File: src/rtl/pipeline_ctrl_pkg.sv
// Shared types for the pipeline sequencer: reset polarity and controller states.
package pipeline_ctrl_pkg;

    localparam logic RESET = 1'b1;

    typedef enum logic [1:0] {
        CTRL_RUN,
        CTRL_MEM_WAIT,
        CTRL_HALT
    } ctrl_state_t;

endpackage

File: src/rtl/pipeline_ctrl_load_use_detect.sv
// Combinational load-use comparator: an EX load whose rd is read by the ID instruction.
module load_use_detect (
    input  logic [4:0] i_id_rs1_sel,
    input  logic [4:0] i_id_rs2_sel,
    input  logic       i_id_uses_rs1,
    input  logic       i_id_uses_rs2,
    input  logic [4:0] i_ex_rd_sel,
    input  logic       i_ex_ctrl_mem_read,
    input  logic       i_ex_ctrl_reg_wr_en,
    output logic       o_load_use
);

    logic rs1_hit;
    logic rs2_hit;

    assign rs1_hit    = i_id_uses_rs1 && (i_id_rs1_sel == i_ex_rd_sel);
    assign rs2_hit    = i_id_uses_rs2 && (i_id_rs2_sel == i_ex_rd_sel);
    // x0 is hardwired to zero, so a load targeting it never creates a dependency.
    assign o_load_use = i_ex_ctrl_mem_read && i_ex_ctrl_reg_wr_en &&
                        (i_ex_rd_sel != 5'd0) && (rs1_hit || rs2_hit);

endmodule

File: src/rtl/pipeline_ctrl.sv
// Five-stage pipeline sequencer: per-stage enable/flush for load-use, branch flush and
// data-memory wait states, with memory-timeout halt and saturating performance counters.
module pipeline_ctrl
    import pipeline_ctrl_pkg::*;
#(
    parameter int unsigned MAX_WAIT = 16,
    parameter int unsigned CNT_W    = 16
) (
    input  logic             clk,
    input  logic             rst,
    input  logic [4:0]       i_id_rs1_sel,
    input  logic [4:0]       i_id_rs2_sel,
    input  logic             i_id_uses_rs1,
    input  logic             i_id_uses_rs2,
    input  logic [4:0]       i_ex_rd_sel,
    input  logic             i_ex_ctrl_mem_read,
    input  logic             i_ex_ctrl_reg_wr_en,
    input  logic             i_ex_branch_taken,
    input  logic             i_mem_req,
    input  logic             i_dmem_ready,
    output logic             o_pc_en,
    output logic             o_if_id_en,
    output logic             o_id_ex_en,
    output logic             o_ex_mem_en,
    output logic             o_mem_wb_en,
    output logic             o_if_id_flush,
    output logic             o_id_ex_flush,
    output logic             o_mem_wb_flush,
    output logic             o_halt,
    output logic [CNT_W-1:0] o_stall_cycles,
    output logic [CNT_W-1:0] o_flush_count
);

    localparam logic [7:0]       WAIT_LAST = 8'(MAX_WAIT - 1);
    localparam logic [CNT_W-1:0] CNT_MAX   = {CNT_W{1'b1}};

    ctrl_state_t      state_q, state_d;
    logic [7:0]       wait_cnt_q, wait_cnt_d;
    logic [CNT_W-1:0] stall_cnt_q, stall_cnt_d;
    logic [CNT_W-1:0] flush_cnt_q, flush_cnt_d;
    logic             lu;
    logic             ms;

    load_use_detect u_load_use_detect (
        .i_id_rs1_sel        (i_id_rs1_sel),
        .i_id_rs2_sel        (i_id_rs2_sel),
        .i_id_uses_rs1       (i_id_uses_rs1),
        .i_id_uses_rs2       (i_id_uses_rs2),
        .i_ex_rd_sel         (i_ex_rd_sel),
        .i_ex_ctrl_mem_read  (i_ex_ctrl_mem_read),
        .i_ex_ctrl_reg_wr_en (i_ex_ctrl_reg_wr_en),
        .o_load_use          (lu)
    );

    assign ms = i_mem_req && !i_dmem_ready;

    always_comb begin
        // NOTE: every output and next-state value gets a default first so no path infers a latch.
        state_d        = state_q;
        wait_cnt_d     = wait_cnt_q;
        stall_cnt_d    = stall_cnt_q;
        flush_cnt_d    = flush_cnt_q;
        o_pc_en        = 1'b1;
        o_if_id_en     = 1'b1;
        o_id_ex_en     = 1'b1;
        o_ex_mem_en    = 1'b1;
        o_mem_wb_en    = 1'b1;
        o_if_id_flush  = 1'b0;
        o_id_ex_flush  = 1'b0;
        o_mem_wb_flush = 1'b0;

        if (rst == RESET) begin
            {o_pc_en, o_if_id_en, o_id_ex_en, o_ex_mem_en, o_mem_wb_en} = '0;
            {o_if_id_flush, o_id_ex_flush, o_mem_wb_flush}              = '1;
        end else if (state_q == CTRL_HALT) begin
            {o_pc_en, o_if_id_en, o_id_ex_en, o_ex_mem_en, o_mem_wb_en} = '0;
        end else if (ms) begin
            // Freeze everything up to MEM; a taken branch waits in EX until the access completes.
            {o_pc_en, o_if_id_en, o_id_ex_en, o_ex_mem_en} = '0;
            o_mem_wb_flush = 1'b1;
            if (stall_cnt_q != CNT_MAX) stall_cnt_d = stall_cnt_q + CNT_W'(1);
            if (state_q == CTRL_RUN) begin
                state_d    = CTRL_MEM_WAIT;
                wait_cnt_d = 8'd1;
            end else if (wait_cnt_q == WAIT_LAST) begin
                state_d    = CTRL_HALT;
                wait_cnt_d = 8'd0;
            end else begin
                wait_cnt_d = wait_cnt_q + 8'd1;
            end
        end else begin
            state_d    = CTRL_RUN;
            wait_cnt_d = 8'd0;
            if (i_ex_branch_taken) begin
                o_if_id_flush = 1'b1;
                o_id_ex_flush = 1'b1;
                if (flush_cnt_q != CNT_MAX) flush_cnt_d = flush_cnt_q + CNT_W'(1);
            end else if (lu) begin
                o_pc_en       = 1'b0;
                o_if_id_en    = 1'b0;
                o_id_ex_flush = 1'b1;
                if (stall_cnt_q != CNT_MAX) stall_cnt_d = stall_cnt_q + CNT_W'(1);
            end
        end
    end

    always_ff @(posedge clk) begin
        if (rst == RESET) begin
            state_q     <= CTRL_RUN;
            wait_cnt_q  <= 8'd0;
            stall_cnt_q <= '0;
            flush_cnt_q <= '0;
        end else begin
            state_q     <= state_d;
            wait_cnt_q  <= wait_cnt_d;
            stall_cnt_q <= stall_cnt_d;
            flush_cnt_q <= flush_cnt_d;
        end
    end

    assign o_halt         = (state_q == CTRL_HALT);
    assign o_stall_cycles = stall_cnt_q;
    assign o_flush_count  = flush_cnt_q;

endmodule
File: config.mk
export PLATFORM = ihp-sg13g2
export DESIGN_NAME = pipeline_ctrl
export DESIGN_NICKNAME = d
export VERILOG_FILES = /design/src/rtl/pipeline_ctrl_pkg.sv /design/src/rtl/pipeline_ctrl_load_use_detect.sv /design/src/rtl/pipeline_ctrl.sv
export SDC_FILE = /design/constraint.sdc
export NUM_CORES = 1
export LEC_CHECK = 0
export BUFFER_PORTS_ARGS = -buffer_cell sg13g2_buf_2
export CORE_MARGIN = 24
export CORE_UTILIZATION = 45
export DETAILED_ROUTE_END_ITERATION = 8
export PLACE_DENSITY = 0.72
export SETUP_SLACK_MARGIN = 0.15
export SLEW_MARGIN = 25
export SYNTH_ARGS = -nofsm -noshare
export SYNTH_HDL_FRONTEND = slang
export SYNTH_SLANG_ARGS = --single-unit
File: constraint.sdc
create_clock -name clk -period 1.25 [get_ports clk]
set_clock_uncertainty 0.05 [all_clocks]
set_input_delay 0.125 -clock clk [delete_from_list [all_inputs] [get_ports clk]]
set_output_delay 0.125 -clock clk [all_outputs]
set_load 0.02 [all_outputs]
File: ihp-sg13g2_excerpts/config.mk
# Excerpt of ihp-sg13g2/config.mk
# The design's config.mk overrides what is set with ?=.
export DONT_USE_CELLS += \
sg13g2_lgcp_1 \
sg13g2_sighold \
sg13g2_slgcp_1 \
sg13g2_dfrbp_2
export IO_PLACER_V ?= Metal2
export IO_PLACER_H ?= Metal3
export MIN_ROUTING_LAYER    ?= Metal2
export MAX_ROUTING_LAYER    ?= Metal5
File: ihp-sg13g2_excerpts/tech.lef
# Excerpt of ihp-sg13g2/lef/sg13g2_tech.lef
LAYER Metal1
  TYPE ROUTING ;
  DIRECTION HORIZONTAL ;
  PITCH 0.42 ;
  WIDTH 0.16 ;
END Metal1
LAYER Metal2
  TYPE ROUTING ;
  DIRECTION VERTICAL ;
  PITCH 0.48 ;
  WIDTH 0.20 ;
END Metal2
LAYER Metal3
  TYPE ROUTING ;
  DIRECTION HORIZONTAL ;
  PITCH 0.42 ;
  WIDTH 0.20 ;
END Metal3
LAYER Metal4
  TYPE ROUTING ;
  DIRECTION VERTICAL ;
  PITCH 0.48 ;
  WIDTH 0.20 ;
END Metal4
LAYER Metal5
  TYPE ROUTING ;
  DIRECTION HORIZONTAL ;
  PITCH 0.42 ;
  WIDTH 0.20 ;
END Metal5
# Excerpt of ihp-sg13g2/lef/sg13g2_stdcell.lef
SITE CoreSite
  CLASS CORE ;
  SIZE 0.48 BY 3.78 ;
END CoreSite
File: ihp-sg13g2_excerpts/setRC.tcl
# Excerpt of ihp-sg13g2/setRC.tcl
# Resistance in kohm and capacitance in pF, per um of wire. Final timing uses extracted values instead.
set_layer_rc -layer Metal2 -resistance 2.53519E-03 -capacitance 1.69121E-04
set_layer_rc -layer Metal3 -resistance 1.54329E-03 -capacitance 1.82832E-04
set_layer_rc -layer Metal4 -resistance 6.31424E-04 -capacitance 1.66454E-04
set_layer_rc -layer Metal5 -resistance 6.84051E-04 -capacitance 8.57431E-05
set_wire_rc -signal -resistance 2.07259E-03 -capacitance 1.73072E-04
set_wire_rc -clock -resistance 2.48603E-03 -capacitance 1.44812E-04
File: ihp-sg13g2_excerpts/cells.lib
/* Parts of the Liberty data used for synthesis and timing (excerpt, values as in the source).
   Cells: for some kinds of gate, the type with the most instances after synthesis (run 1). Some
   cells of the worst setup path after synthesis (run 1) are included. Delay tables are given for
   some arcs of that path, cut to the rows and columns near its slews and loads. Of an arc's
   conditions, only those that set its delay on the path are kept. Further tables are examples, with
   their first few index points only. Other cells, attributes and tables are omitted. */
/* ihp-sg13g2/lib/sg13g2_stdcell_typ_1p20V_25C.lib */
library (sg13g2_stdcell_typ_1p20V_25C) {
  delay_model : table_lookup;
  capacitive_load_unit (1,pf);
  leakage_power_unit : "1pW";
  time_unit : "1ns";
  voltage_unit : "1V";
  nom_temperature : 25;
  nom_voltage : 1.2;
  operating_conditions (sg13g2_stdcell_typ_1p20V_25C) {
    process : 1;
    temperature : 25;
    voltage : 1.2;
  }
  lu_table_template (TIMING_DELAY_7x7ds1) {
    variable_1 : input_net_transition;
    variable_2 : total_output_net_capacitance;
  }
  power_lut_template (passive_POWER_7x1ds1) {
    variable_1 : input_transition_time;
  }
  cell (sg13g2_a21o_1) {
    area : 12.7008;
    pin (X) {
      direction : "output";
      function : "((A1*A2)+B1)";
      timing () {
        related_pin : "A2";
        timing_sense : positive_unate;
        timing_type : combinational;
        when : "!B1";
        cell_fall (TIMING_DELAY_7x7ds1) {
          index_1 ("0.0186, 0.0966");
          index_2 ("0.001, 0.0234");
          values ( \
            "0.100553, 0.165033", \
            "0.131804, 0.196942" \
          );
        }
      }
    }
    pin (A1) {
      direction : "input";
      capacitance : 0.00271758;
    }
    pin (A2) {
      direction : "input";
      capacitance : 0.00280734;
    }
    pin (B1) {
      direction : "input";
      capacitance : 0.00263163;
    }
  }
  cell (sg13g2_a21oi_1) {
    area : 9.072;
    cell_leakage_power : 114.477;
    pin (Y) {
      direction : "output";
      function : "!((A1*A2)+B1)";
    }
    pin (A1) {
      direction : "input";
      capacitance : 0.00301392;
    }
    pin (A2) {
      direction : "input";
      capacitance : 0.00304949;
    }
    pin (B1) {
      direction : "input";
      capacitance : 0.00287829;
    }
  }
  cell (sg13g2_a21oi_2) {
    area : 14.5152;
    pin (Y) {
      direction : "output";
      function : "!((A1*A2)+B1)";
      timing () {
        related_pin : "A1";
        timing_sense : negative_unate;
        timing_type : combinational;
        cell_rise (TIMING_DELAY_7x7ds1) {
          index_1 ("0.0186, 0.0966");
          index_2 ("0.001, 0.0468, 0.078");
          values ( \
            "0.0426892, 0.17852, 0.269002", \
            "0.0672979, 0.210893, 0.301835" \
          );
        }
      }
    }
    pin (A1) {
      direction : "input";
      capacitance : 0.00581304;
    }
    pin (A2) {
      direction : "input";
      capacitance : 0.00608028;
    }
    pin (B1) {
      direction : "input";
      capacitance : 0.00564011;
    }
  }
  cell (sg13g2_buf_4) {
    area : 14.5152;
    pin (X) {
      direction : "output";
      function : "A";
      timing () {
        related_pin : "A";
        timing_sense : positive_unate;
        timing_type : combinational;
        cell_fall (TIMING_DELAY_7x7ds1) {
          index_1 ("0.0966, 0.174");
          index_2 ("0.001, 0.0936");
          values ( \
            "0.0998451, 0.165055", \
            "0.124525, 0.191821" \
          );
        }
      }
    }
    pin (A) {
      direction : "input";
      capacitance : 0.00370215;
    }
  }
  cell (sg13g2_dfrbpq_1) {
    area : 48.9888;
    cell_leakage_power : 510.516;
    pin (Q) {
      direction : "output";
      function : "IQ";
      timing () {
        related_pin : "CLK";
        timing_sense : non_unate;
        timing_type : rising_edge;
        cell_rise (TIMING_DELAY_7x7ds1) {
          index_1 ("0.0186, 0.0966");
          index_2 ("0.0234, 0.039, 0.0648");
          values ( \
            "0.221556, 0.264872, 0.336742", \
            "0.259702, 0.303134, 0.374646" \
          );
        }
      }
    }
    pin (CLK) {
      direction : "input";
      capacitance : 0.00276968;
      internal_power () {
        rise_power (passive_POWER_7x1ds1) {
          index_1 ("0.0186, 0.0966");
          values ( \
            "0.0110468, 0.0106605" \
          );
        }
      }
    }
    pin (D) {
      direction : "input";
      capacitance : 0.00141962;
    }
    pin (RESET_B) {
      direction : "input";
      capacitance : 0.00508666;
    }
    ff (IQ,IQN) {
      clear : "RESET_B'";
      clocked_on : "CLK";
      next_state : "D";
    }
  }
  cell (sg13g2_inv_1) {
    area : 5.4432;
    cell_leakage_power : 63.0032;
    pin (Y) {
      direction : "output";
      function : "!(A)";
    }
    pin (A) {
      direction : "input";
      capacitance : 0.00286745;
    }
  }
  cell (sg13g2_nand3_1) {
    area : 9.072;
    cell_leakage_power : 87.1848;
    pin (Y) {
      direction : "output";
      function : "!(A*B*C)";
    }
    pin (A) {
      direction : "input";
      capacitance : 0.00287977;
    }
    pin (B) {
      direction : "input";
      capacitance : 0.00300949;
    }
    pin (C) {
      direction : "input";
      capacitance : 0.00297917;
    }
  }
  cell (sg13g2_nand4_1) {
    area : 10.8864;
    pin (Y) {
      direction : "output";
      function : "!(A*B*C*D)";
      timing () {
        related_pin : "A";
        timing_sense : negative_unate;
        timing_type : combinational;
        cell_fall (TIMING_DELAY_7x7ds1) {
          index_1 ("0.0966, 0.174");
          index_2 ("0.001, 0.0234, 0.039");
          values ( \
            "0.0832838, 0.269501, 0.392465", \
            "0.101703, 0.302745, 0.426483" \
          );
        }
      }
    }
    pin (A) {
      direction : "input";
      capacitance : 0.00287103;
    }
    pin (B) {
      direction : "input";
      capacitance : 0.00301034;
    }
    pin (C) {
      direction : "input";
      capacitance : 0.00302907;
    }
    pin (D) {
      direction : "input";
      capacitance : 0.00299934;
    }
  }
  cell (sg13g2_nor2_1) {
    area : 7.2576;
    cell_leakage_power : 82.9235;
    pin (Y) {
      direction : "output";
      function : "!(A+B)";
    }
    pin (A) {
      direction : "input";
      capacitance : 0.00304068;
    }
    pin (B) {
      direction : "input";
      capacitance : 0.00291906;
    }
  }
  cell (sg13g2_nor4_1) {
    area : 10.8864;
    pin (Y) {
      direction : "output";
      function : "!(A+B+C+D)";
      timing () {
        related_pin : "B";
        timing_sense : negative_unate;
        timing_type : combinational;
        cell_rise (TIMING_DELAY_7x7ds1) {
          index_1 ("0.0966, 0.174, 0.3294");
          index_2 ("0.001, 0.0234");
          values ( \
            "0.136035, 0.404107", \
            "0.152795, 0.425111", \
            "0.176436, 0.465207" \
          );
        }
      }
    }
    pin (A) {
      direction : "input";
      capacitance : 0.00298675;
    }
    pin (B) {
      direction : "input";
      capacitance : 0.003003;
    }
    pin (C) {
      direction : "input";
      capacitance : 0.00297233;
    }
    pin (D) {
      direction : "input";
      capacitance : 0.00283259;
    }
  }
  cell (sg13g2_o21ai_1) {
    area : 9.072;
    pin (Y) {
      direction : "output";
      function : "!((A1+A2)*B1)";
      timing () {
        related_pin : "A2";
        timing_sense : negative_unate;
        timing_type : combinational;
        cell_fall (TIMING_DELAY_7x7ds1) {
          index_1 ("0.0186, 0.0966");
          index_2 ("0.001, 0.0234");
          values ( \
            "0.0393224, 0.133673", \
            "0.0625656, 0.168741" \
          );
        }
      }
    }
    pin (A1) {
      direction : "input";
      capacitance : 0.00337155;
    }
    pin (A2) {
      direction : "input";
      capacitance : 0.0033406;
    }
    pin (B1) {
      direction : "input";
      capacitance : 0.00320963;
    }
  }
}
## Yosys cells after proc, flatten, opt, wreduce, memory -nomap -nowiden

Cells that the tools add are included.

- Output and inout bits: 41
- Logic and storage cells: 63
- Bits in registers: 42
- Input bits: 24

- Reductions and logical operators: 14
- Muxes and demuxes: 32
- Bitwise logic cells: 2
- Add/sub/neg operators: 3
- Equality and inequality tests: 8

Operators with widths:

| operator | count |
|---|---|
| $mux 16 | 4 |
| $add 16x1->16 const B | 2 |
| $ne 16x16->1 const B | 2 |
| $mux 8 | 3 |
| $mux 1 | 22 |
| $eq 5x5->1 | 2 |
| $add 8x1->8 const B | 1 |
| $eq 8x4->1 const B | 1 |
| $logic_and 1x1->1 | 6 |
| $mux 2 | 3 |
| $reduce_bool 5->1 | 1 |
| $reduce_and 4->1 | 1 |
| $ne 3x1->1 const B | 1 |
| $reduce_and 3->1 | 1 |
| $eq 2x2->1 const B | 1 |
| $logic_not 2->1 | 1 |
| $ne 2x1->1 const B | 1 |
| $not 1->1 | 2 |
| $reduce_and 2->1 | 1 |
| $reduce_bool 2->1 | 1 |
| $logic_not 1->1 | 1 |
| $logic_or 1x1->1 | 1 |

## Depth between registers and ports, before layout

Gate-level depths: netlist (run 1).

- Word-level depth: 9
- Gate-level depth with buffers: 8
- Depth with buffers taken out: 7

## Modules after synthesis

Synthesis (run 1) repeated with hierarchy kept, for this count alone.

- Cells, all modules: 312
- Area, all modules: 4732.0 sq um

By module, submodules not included:

| module | cells each | seq. area each (sq um) | times used | area an instance (sq um) |
|---|---|---|---|---|
| pipeline_ctrl | 294 | 2057.5 | 1 | 4487.0 |
| load_use_detect | 18 | 0.0 | 1 | 244.9 |

## Worst setup path before layout (run 1)

Ideal clock, no wire load.

- Path kind: reg2reg
- Start: reg stall_cnt_q[0] (netlist: o_stall_cycles[0])
- End: reg stall_cnt_q[8] (netlist: o_stall_cycles[8])
- Setup slack: -0.153 ns
- Arrival: 1.228 ns
- Library setup time: 0.125 ns
- Path buffers: 1
- Data required time: 1.075 ns
- Stages on the path, launching flop included: 8
- Period minus slack after synthesis: 1.403 ns
- Cell sequence: dfrbpq_1 > nand4_1 > nor4_1 > nand3b_1 > o21ai_1 > buf_4 > a21o_1 > a21oi_2

- Cells in the longest elaborated chain, start to end: 5
- Elaborated cells between the ends (all ways): 6
- Those cells by class: add/sub: 1; eq/ne: 1; mux: 4

Ends and longest elaborated chain:

| what | RTL line | source |
|---|---|---|
| from (decl) | pipeline_ctrl.sv:39 | `logic [CNT_W-1:0] stall_cnt_q, stall_cnt_d;` |
| from (signal assigned) | pipeline_ctrl.sv:116 | `stall_cnt_q <= stall_cnt_d;` |
| $add 16x1->16 or $ne 16x16->1 (tied branches) | pipeline_ctrl.sv:81, pipeline_ctrl.sv:102 |  |
| $mux 16 (*) | pipeline_ctrl.sv:81, pipeline_ctrl.sv:102 |  |
| $mux 16 | pipeline_ctrl.sv:98 | `end else if (lu) begin` |
| $mux 16 | pipeline_ctrl.sv:94 | `if (i_ex_branch_taken) begin` |
| $mux 16 (*) | pipeline_ctrl.sv:77 | `end else if (ms) begin` |

Every way passes the cells marked *; elsewhere a longest branch is shown, timed or not. The select of a mux whose other input is x is not followed.
A chain may end at the register's enable or synchronous reset.

## Final worst setup path (run 1)

- Start: reg stall_cnt_q[7] (netlist: o_stall_cycles[7])
- End: reg stall_cnt_q[12] (netlist: o_stall_cycles[12])

The elaborated chain is that of the path after synthesis.

## Cells and area after synthesis (run 1), for the excerpt's cell types

Instances and area:

| library cell | count | area (sq um) |
|---|---|---|
| dfrbpq_1 | 42 | 2057.5 |
| nor2_1 | 41 | 297.6 |
| inv_1 | 20 | 108.9 |
| nand3_1 | 19 | 172.4 |
| a21oi_1 | 18 | 163.3 |
| nor4_1 | 12 | 130.6 |
| a21o_1 | 10 | 127.0 |
| nand4_1 | 8 | 87.1 |
| o21ai_1 | 3 | 27.2 |
| a21oi_2 | 2 | 29.0 |
| buf_4 | 2 | 29.0 |
| types not in the excerpt (22) | 102 | 1143.0 |
| all cells | 279 | 4372.7 |

## Cell delays on the worst setup path before layout (run 1)

Ideal clock, no wire load.

- Path kind: reg2reg
- Clock arrival at the launching flip-flop: 0.0000 ns

Arcs:

| library cell | timing arc | edge in and out | input transition (ns) | fanout | load (pF) | arc delay (ns) |
|---|---|---|---|---|---|---|
| dfrbpq_1 | CLK -> Q | rise -> rise | 0.0000 | 6 | 0.0367 | 0.2494 |
| nand4_1 | A -> Y | rise -> fall | 0.1565 | 5 | 0.0174 | 0.2421 |
| nor4_1 | B -> Y | fall -> rise | 0.2324 | 2 | 0.0045 | 0.2055 |
| nand3b_1 | A_N -> Y | rise -> rise | 0.1529 | 1 | 0.0035 | 0.1112 |
| o21ai_1 | A2 -> Y | rise -> fall | 0.0452 | 6 | 0.0170 | 0.1174 |
| buf_4 | A -> X | fall -> fall | 0.1232 | 10 | 0.0305 | 0.1293 |
| a21o_1 | A2 -> X | fall -> fall | 0.0411 | 1 | 0.0059 | 0.1236 |
| a21oi_2 | A1 -> Y | fall -> rise | 0.0362 | 1 | 0.0014 | 0.0495 |

- Arrival: 1.2280 ns
- Data required time: 1.0754 ns
- Setup slack: -0.1526 ns

==> results of run 1 <==
sequential cells by signal, indices dropped and copies added, names as in the netlist:
signal          count
o_stall_cycles     16
state_q             2
wait_cnt_q          8
o_flush_count      16
placed cells by master, fill, tap and decap left out, types with 14 or more instances in the layout:
| cell | n |
|---|---|
| xor2_1 | 14 |
| nor2_1 | 25 |
| xnor2_1 | 17 |
| inv_1 | 26 |
| dfrbpq_1 | 30 |
| nor2_2 | 17 |
| buf_1 | 83 |
| buf_8 | 18 |
| tiehi | 42 |
| buf_2 | 72 |
| nand3_1 | 19 |
| buf_4 | 14 |
per-stage QoR:
stage / hold slack (ps) / total power [mW]
after floorplan: 219 / 1.97
after global placement: 269 / 2.05
after detailed placement: 272 / 2.06
after CTS: 69.0 / 2.69
after global routing: 95.0 / 2.82
final: 96.9 / 2.72
per-layer routing:
metal	part of all wire [%]	vias up	GRT usage [%]
Metal5	0	-	0
Metal4	4.1	0	0.255
Metal3	41	70	10.1
Metal2	55	1191	17.3
Metal1	-	1384	-
worst max-delay path, delay by kind of cell, from the launching register on:
| kind | cells | cell delay, ps |
|---|---|---|
| AO/OA/AOI/OAI | 1 | 130 |
| buffers and inverters | 2 | 240 |
| flip-flops | 1 | 200 |
| multiplexers | 1 | 160 |
| AND/OR/NAND/NOR | 4 | 500 |
logic make-up (layout without fill, tap and decap cells):
family,after synthesis,in the layout,share of synthesized area [%]
flops,42,42,47.1
mux,3,3,1.24
buf+inv,32,216,4.85
xor+xnor,31,31,10.3
compound gates,35,35,8.51
other cells,1,42,0.166
simple gates,135,135,27.9
final timing paths:
path	from	endpoint	slack, ps
max	o_stall_cycles[7]	o_stall_cycles[12]	-160
min	i_dmem_ready	state_q[0]	100
max reg2reg	o_stall_cycles[7]	o_stall_cycles[12]	-160
min reg2reg	o_flush_count[15]	o_flush_count[15]	300
cell type report:
class	count	share of cell area (%)
inverters	21	1.84
tie cells	42	4.40
repair buffers	179	26.5
clock buffers	10	1.99
flip-flops and latches	42	30.0
multi-input cells	204	34.7
clock inverters	6	0.472
what timing repair did:
item | 4_1_cts | 5_1_grt
resized for setup | 36 | 51
endpoints found under the setup margin | 43 | 50
hold buffers | 0 | 0
setup buffers | 28 | 13
pin swaps | 22 | 35
power groups by stage:
stage               Combinational, mW  Clock [mW]  Sequential (mW)
finish                          0.276       0.606             1.83
detailed placement              0.201           0             1.86
CTS                             0.232       0.626             1.83
floorplan                       0.105           0             1.87
global route                    0.298       0.689             1.83
global placement                0.196           0             1.86
==> out/results.tsv, run 1 <==
metric	value	unit
vias	2645	
grt_util_all_layers	6.70	%
ys.flop_type	dfrbpq_1	
seqPwrFrac	67.5	%
multi_input_area	2400	um2
antenna_found_initial	0	
start_util	47.0	%
timing.hold.worst_path_depth	4	
p_leak	195	nW
grt_pass1_wl	16.4	mm
vias_per_cell	5.25	
coreArea	9300	um2
ant_nets	0	
cts_tree	done	
cp-start-kind	flop	
violations	negative setup slack	
root_buffer	buf_4	
syn_area	4370	um2
hold_viol_final	0	
crit_path_top_delay_cell	dfrbpq_2	
yosysTopAreaCell	dfrbpq_1	
p_int	2.25	mW
setup_tns	-2260	ps
port_buffers	64	
synth.most_common_cell	dfrbpq_1	
dpl.hpwl	7.73	mm
die_h	147	um
drc	0	
clk_latency	230	ps
die_w	147	um
n_tap_cell	0	
setup_ws	-162	ps
clkSinkCount	42	
diodes	0	
ys_ff_latch	42	
avgRoutedWirePerCell	22.5	um
worstMarginPinSlew	255	ps
place_ws	-143	ps
path_clk_slew	40	ps
h-tree-depth	3	
cts_made_buffers	9	
setup_violations	38	
drt-metal2-wl	6.23	mm
yosysWarnings	1	
dp_cells	447	
switchingPower	462	uW
syn2layout_area_growth	58.3	%
fmax	708	MHz
die-area	21500	um2
drtPass1Iterations	4	
crit_fanout	5	
gp_congestion	0.610	
fillers	430	
final_nets	523	
synth_top_area_share	47.1	%
p_comb_share	10.2	%
drt-initial-drc-count	191	
ys_seq_area_share	47.1	%
end_kind	flop	
routed_wl	11.4	mm
clock_power_share	22.3	%
critical_path.most_common_cell	nand4_1	
grt.overflow.total	0	
ys_types	33	
ys_top_cells_by_count	dfrbpq_1 (42), nor2_1 (41), inv_1 (20)	
rows	25	
slew_headroom	89.8	%
wl_metal3	4.67	mm
regArea	2080	um2
worstPathRequired	1310	ps
cellPowerDensity	393	nW/um2
stdcell_area	6920	um2
min_period	1410	ps
crit_arrival	1480	ps
grt_max_degree	9	
wl_metal4	471	um
clockBufferDepth	2	
syn_area_per_cell	15.7	um2
drv_fanout	0	
stdcell_count	504	
placed_area	5830	um2
cp_cell_sequence	nand4_1 -> buf_1 -> nor2_2 -> nand4_1 -> o21ai_1 -> buf_2 -> nor2b_2 -> mux2_1	
ir_drop	4.25	mV
min_period_over_period	113	%
cp_slowest_stage_delay	200	ps
r2r_cells	8	
syn_inst	279	
grt_pass1_vias	2649	
maxSlewViolCount	0	
rsz0062_at_grt	yes	
holdCritPathClass	in2reg	
maxCapViolCount	0	
status	complete, but fails checks	
ys_top_cells_by_area	dfrbpq_1 (47%), nor2_1 (6.8%), xnor2_1 (5.6%)	
finish.utilization	74.4	%
critPathKind	reg2reg	
drive_gt1_share	34.3	%
sw_frac_of_total	17.0	%
ios	65	
Note: power is estimated with default switching activity, not from simulation.
==> run 2, diff against run 1 <==
- clock period: 1.25 -> 1.2 ns (I/O delays scaled with it)
==> out/results.tsv, run 2 (synthesis gave the netlist of run 1 again) <==
metric	value	unit	change
coreArea	9300	um2	unchanged
slew_headroom	89.3	%	-0.50 points
avgRoutedWirePerCell	21.8	um	-3.1%
port_buffers	64		unchanged
clk_latency	230	ps	about the same
drv_fanout	0		unchanged
drive_gt1_share	33.4	%	-0.93 points
path_clk_slew	50	ps	about the same
holdCritPathClass	in2reg		
fmax	733	MHz	+3.5%
root_buffer	buf_4		
hold_viol_final	0		unchanged
setup_ws	-164	ps	-2.34 ps
die_w	147	um	unchanged
maxCapViolCount	0		unchanged
gp_congestion	0.584		-4.3%
min_period	1360	ps	-47.7 ps
grt_max_degree	9		unchanged
grt.overflow.total	0		unchanged
p_leak	206	nW	+5.6%
n_tap_cell	0		unchanged
violations	negative setup slack		
ir_drop	4.32	mV	+1.5%
drc	0		unchanged
worstMarginPinSlew	267	ps	+12.5 ps
start_util	47.0	%	unchanged
cts_made_buffers	9		unchanged
h-tree-depth	3		unchanged
ios	65		unchanged
die_h	147	um	unchanged
placed_area	5810	um2	-0.31%
maxSlewViolCount	0		unchanged
crit_fanout	8		+3
die-area	21500	um2	unchanged
rsz0062_at_grt	yes		
cp_cell_sequence	nand4_1 -> buf_2 -> buf_1 -> nor4_2 -> nand3b_1 -> o21ai_1 -> buf_4 -> buf_8 -> xnor2_1 -> nor2_1		
crit_path_top_delay_cell	dfrbpq_2		
cellPowerDensity	417	nW/um2	+6.1%
drt-initial-drc-count	259		+36%
vias	2597		-1.8%
ant_nets	0		unchanged
stdcell_area	6780	um2	-2.0%
cts_tree	done		
cp-start-kind	flop		
cp_slowest_stage_delay	190	ps	about the same
grt_pass1_wl	16.1	mm	-1.4%
vias_per_cell	5.19		-1.0%
min_period_over_period	114	%	+0.73 points
rows	25		unchanged
diodes	0		unchanged
crit_arrival	1430	ps	-50 ps
layout_common_cells	buf_1 (76), buf_2 (76), tiehi (42)		
grt_pass1_vias	2554		-3.6%
p_total	2.83	mW	+4.0%
end_kind	flop		
worstPathRequired	1260	ps	-50 ps
clkSinkCount	42		unchanged
critPathKind	reg2reg		
clockBufferDepth	2		unchanged
syn2layout_area_growth	55.1	%	
grt_util_all_layers	6.63	%	-0.065 points
antenna_found_initial	0		unchanged
routed_wl	10.9	mm	-3.9%
setup_violations	41		+7.9%
status	complete, but fails checks		
final_nets	519		-0.76%
drtPass1Iterations	4		unchanged
dpl.hpwl	7.73	mm	about the same
## run 2: changes by cell type in the layout (fill, tap and decap cells not counted), sizes merged
cell | previous run | this run
buf | 189 | 185
## run 2: final timing paths
check	from	end	slack (ps)	cells after the start
setup / recovery	o_stall_cycles[3]	o_stall_cycles[0]	-160	10
hold / removal	i_dmem_ready	state_q[0]	130	4
setup reg to reg	o_stall_cycles[3]	o_stall_cycles[0]	-160	10
hold reg to reg	o_flush_count[14]	o_flush_count[14]	290	2
## run 2: cell type report
| cell class | instances | area, um2 |
|---|---|---|
| flip-flops and latches | 42 | 2070 |
| clock inverters | 6 | 32.7 |
| repair buffers | 175 | 1750 |
| tie cells | 42 | 305 |
| clock buffers | 10 | 138 |
| multi-input cells | 204 | 2370 |
| fillers | 407 | 2520 |
| inverters | 21 | 120 |
## run 2: metrics by stage
stage	cells	setup TNS, ps	util, %	hold slack (ps)	worst slack [ps]
6_report	500	-3290	72.9	130	-164
5_1_grt	500	-7360	72.9	121	-272
4_1_cts	488	-2180	69.9	85.9	-95.7
3_5_place_dp	447	-2870	62.5	277	-171
3_3_place_gp	447	-2460	62.5	270	-127
2_1_floorplan	320	-2400	-	219	-137
## run 2: timing repair
action                                  in CTS  in global routing
resized for setup                           46                 26
endpoints found under the setup margin      50                 50
pin swaps                                   36                 31
setup buffers                               25                 12
hold buffers                                 0                  0
## run 2: report_power, final
group	switching (mW)	internal [mW]	total, mW
Clock	0.340	0.300	0.640
Sequential	0.00392	1.91	1.91
Combinational	0.140	0.136	0.276
## run 2: metal layers
metal | vias up | part of all wire, % | wire, um | GRT usage [%]
Metal5 | - | 0 | 0 | 0
Metal4 | 0 | 3.1 | 338 | 0.0425
Metal3 | 75 | 42 | 4610 | 9.96
Metal2 | 1139 | 55 | 5970 | 17.4
Metal1 | 1383 | - | - | -
## run 2: worst max-delay path, delay by kind of cell (launching register included)
family / cells / cell delay [ps]
AOI/OAI and AO/OA: 1 / 100
xor gates and xnor gates: 1 / 80
buffers and inverters: 4 / 390
DFF: 1 / 190
and+or+nand+nor: 4 / 440
==> run 3, diff against run 2 <==
- PLACE_DENSITY: 0.72 -> default
- PLACE_DENSITY_LB_ADDON: default -> 0.1
==> out/results.tsv, run 3 (synthesis gave the netlist of run 1 again) <==
metric	value	unit	change
end_kind	flop		
maxSlewViolCount	0		unchanged
worstPathRequired	1250	ps	about the same
ir_drop	4.33	mV	+0.26%
drt-initial-drc-count	178		-31%
min_period	1310	ps	-50.0 ps
cts_made_buffers	9		unchanged
dpl.hpwl	7.49	mm	-3.1%
drc	0		unchanged
drtPass1Iterations	4		unchanged
min_period_over_period	110	%	-4.2 points
die_w	147	um	unchanged
drv_fanout	0		unchanged
wl_metal4	393	um	+16%
hold_viol_final	0		unchanged
antenna_found_initial	0		unchanged
top_layer_used	Metal5		
clk_latency	230	ps	about the same
maxCapViolCount	0		unchanged
coreArea	9300	um2	unchanged
place_ws	-182	ps	-10.3 ps
ant_nets	0		unchanged
vias_per_cell	5.06		-2.7%
root_buffer	buf_4		
setup_violations	36		-12%
status	complete, but fails checks		
final_nets	523		+0.77%
die-area	21500	um2	unchanged
critPathKind	reg2reg		
crit_fanout	5		-3
ios	65		unchanged
h-tree-depth	3		unchanged
violations	negative setup slack		
port_buffers	64		unchanged
vias	2548		-1.9%
slew_headroom	93.1	%	+3.8 points
cts-hold-fix-buffers	0		unchanged
p_total	2.85	mW	+0.84%
rows	25		unchanged
cts_tree	done		
cellPowerDensity	405	nW/um2	-2.8%
drt-metal2-wl	5.74	mm	-3.8%
rsz0062_at_grt	yes		
mostFrequentLayoutCell	buf_1		
crit_arrival	1370	ps	-60 ps
layout_common_cells	buf_1 (80), buf_2 (72), tiehi (42)		
fillers	411		+0.98%
clockBufferDepth	2		unchanged
drive_gt1_share	34.7	%	+1.3 points
die_h	147	um	unchanged
diodes	0		unchanged
wl_metal3	4.43	mm	-4.0%
stdcell_count	504		+0.80%
clkSinkCount	42		unchanged
cp-start-kind	flop		
dp_cells	450		+0.67%
routed_wl	10.6	mm	-3.2%
n_tap_cell	0		unchanged
grt.overflow.total	0		unchanged
grt_util_all_layers	6.54	%	-0.093 points
timing.hold.ws	111	ps	-19.7 ps
worstMarginPinSlew	173	ps	-94.4 ps
setup_ws	-114	ps	+50.0 ps
fmax	761	MHz	+3.8%
gp_congestion	0.592		+1.4%
syn2layout_area_growth	60.8	%	
p_leak	193	nW	-6.0%
grt_pass1_vias	2623		+2.7%
holdCritPathClass	in2reg		
path_clk_slew	50	ps	about the same
start_util	47.0	%	unchanged
grt_pass1_wl	16.1	mm	-0.18%
grt_max_degree	9		unchanged
avgRoutedWirePerCell	21.0	um	-3.9%
[run 3: worst paths after layout]
kind / start / to / slack [ps] / cells past startpoint
max reg2reg: o_flush_count[8] / o_flush_count[7] / -110 / 8
max: o_flush_count[8] / o_flush_count[7] / -110 / 8
min reg2reg: o_flush_count[11] / o_flush_count[11] / 290 / 2
min: rst / wait_cnt_q[0] / 110 / 4
[run 3: final cells by class]
| type | instances | area, um2 | area share [%] |
|---|---|---|---|
| clock buffer | 10 | 138 | 1.96 |
| clock inverter | 6 | 32.7 | 0.464 |
| inverter | 21 | 120 | 1.70 |
| multi-input combinational | 204 | 2430 | 34.5 |
| sequential | 42 | 2070 | 29.5 |
| tie | 42 | 305 | 4.33 |
| timing repair buffer | 179 | 1940 | 27.6 |
[run 3: routing by layer]
layer | GRT usage [%] | up-vias
Metal5 | 0 | -
Metal4 | 0 | 4
Metal3 | 10.2 | 60
Metal2 | 16.6 | 1097
Metal1 | - | 1387
[run 3: stage by stage]
stage | setup TNS, ps | utilization (%) | area [um2]
floorplan | -2400 | - | 4790
global placement | -3180 | 62.8 | 5840
CTS | -1250 | 69.7 | 6480
global route | -7090 | 75.6 | 7030
finish | -2370 | 75.6 | 7030
detailed placement | -3360 | 62.8 | 5840
[run 3: repair_timing]
item,in CTS,in global routing
gates resized for setup,38,48
endpoints found under the setup margin,50,50
pin swaps,32,34
setup buffers,25,13
[run 3: report_power, final]
group / switching, mW / internal [mW] / total [mW]
Clock: 0.330 / 0.300 / 0.631
Sequential: 0.00397 / 1.91 / 1.91
Combinational: 0.145 / 0.164 / 0.309
Total: 0.479 / 2.37 / 2.85
[run 3: worst max-delay path, cell delays in order (launching register included)]
cell and delay, ps:
dfrbpq_2 190, and4_1 180, nand4_1 140, buf_4 130, nor4_2 130, buf_2 160, nor4_2 50, xnor2_1 100
nor2_1 70
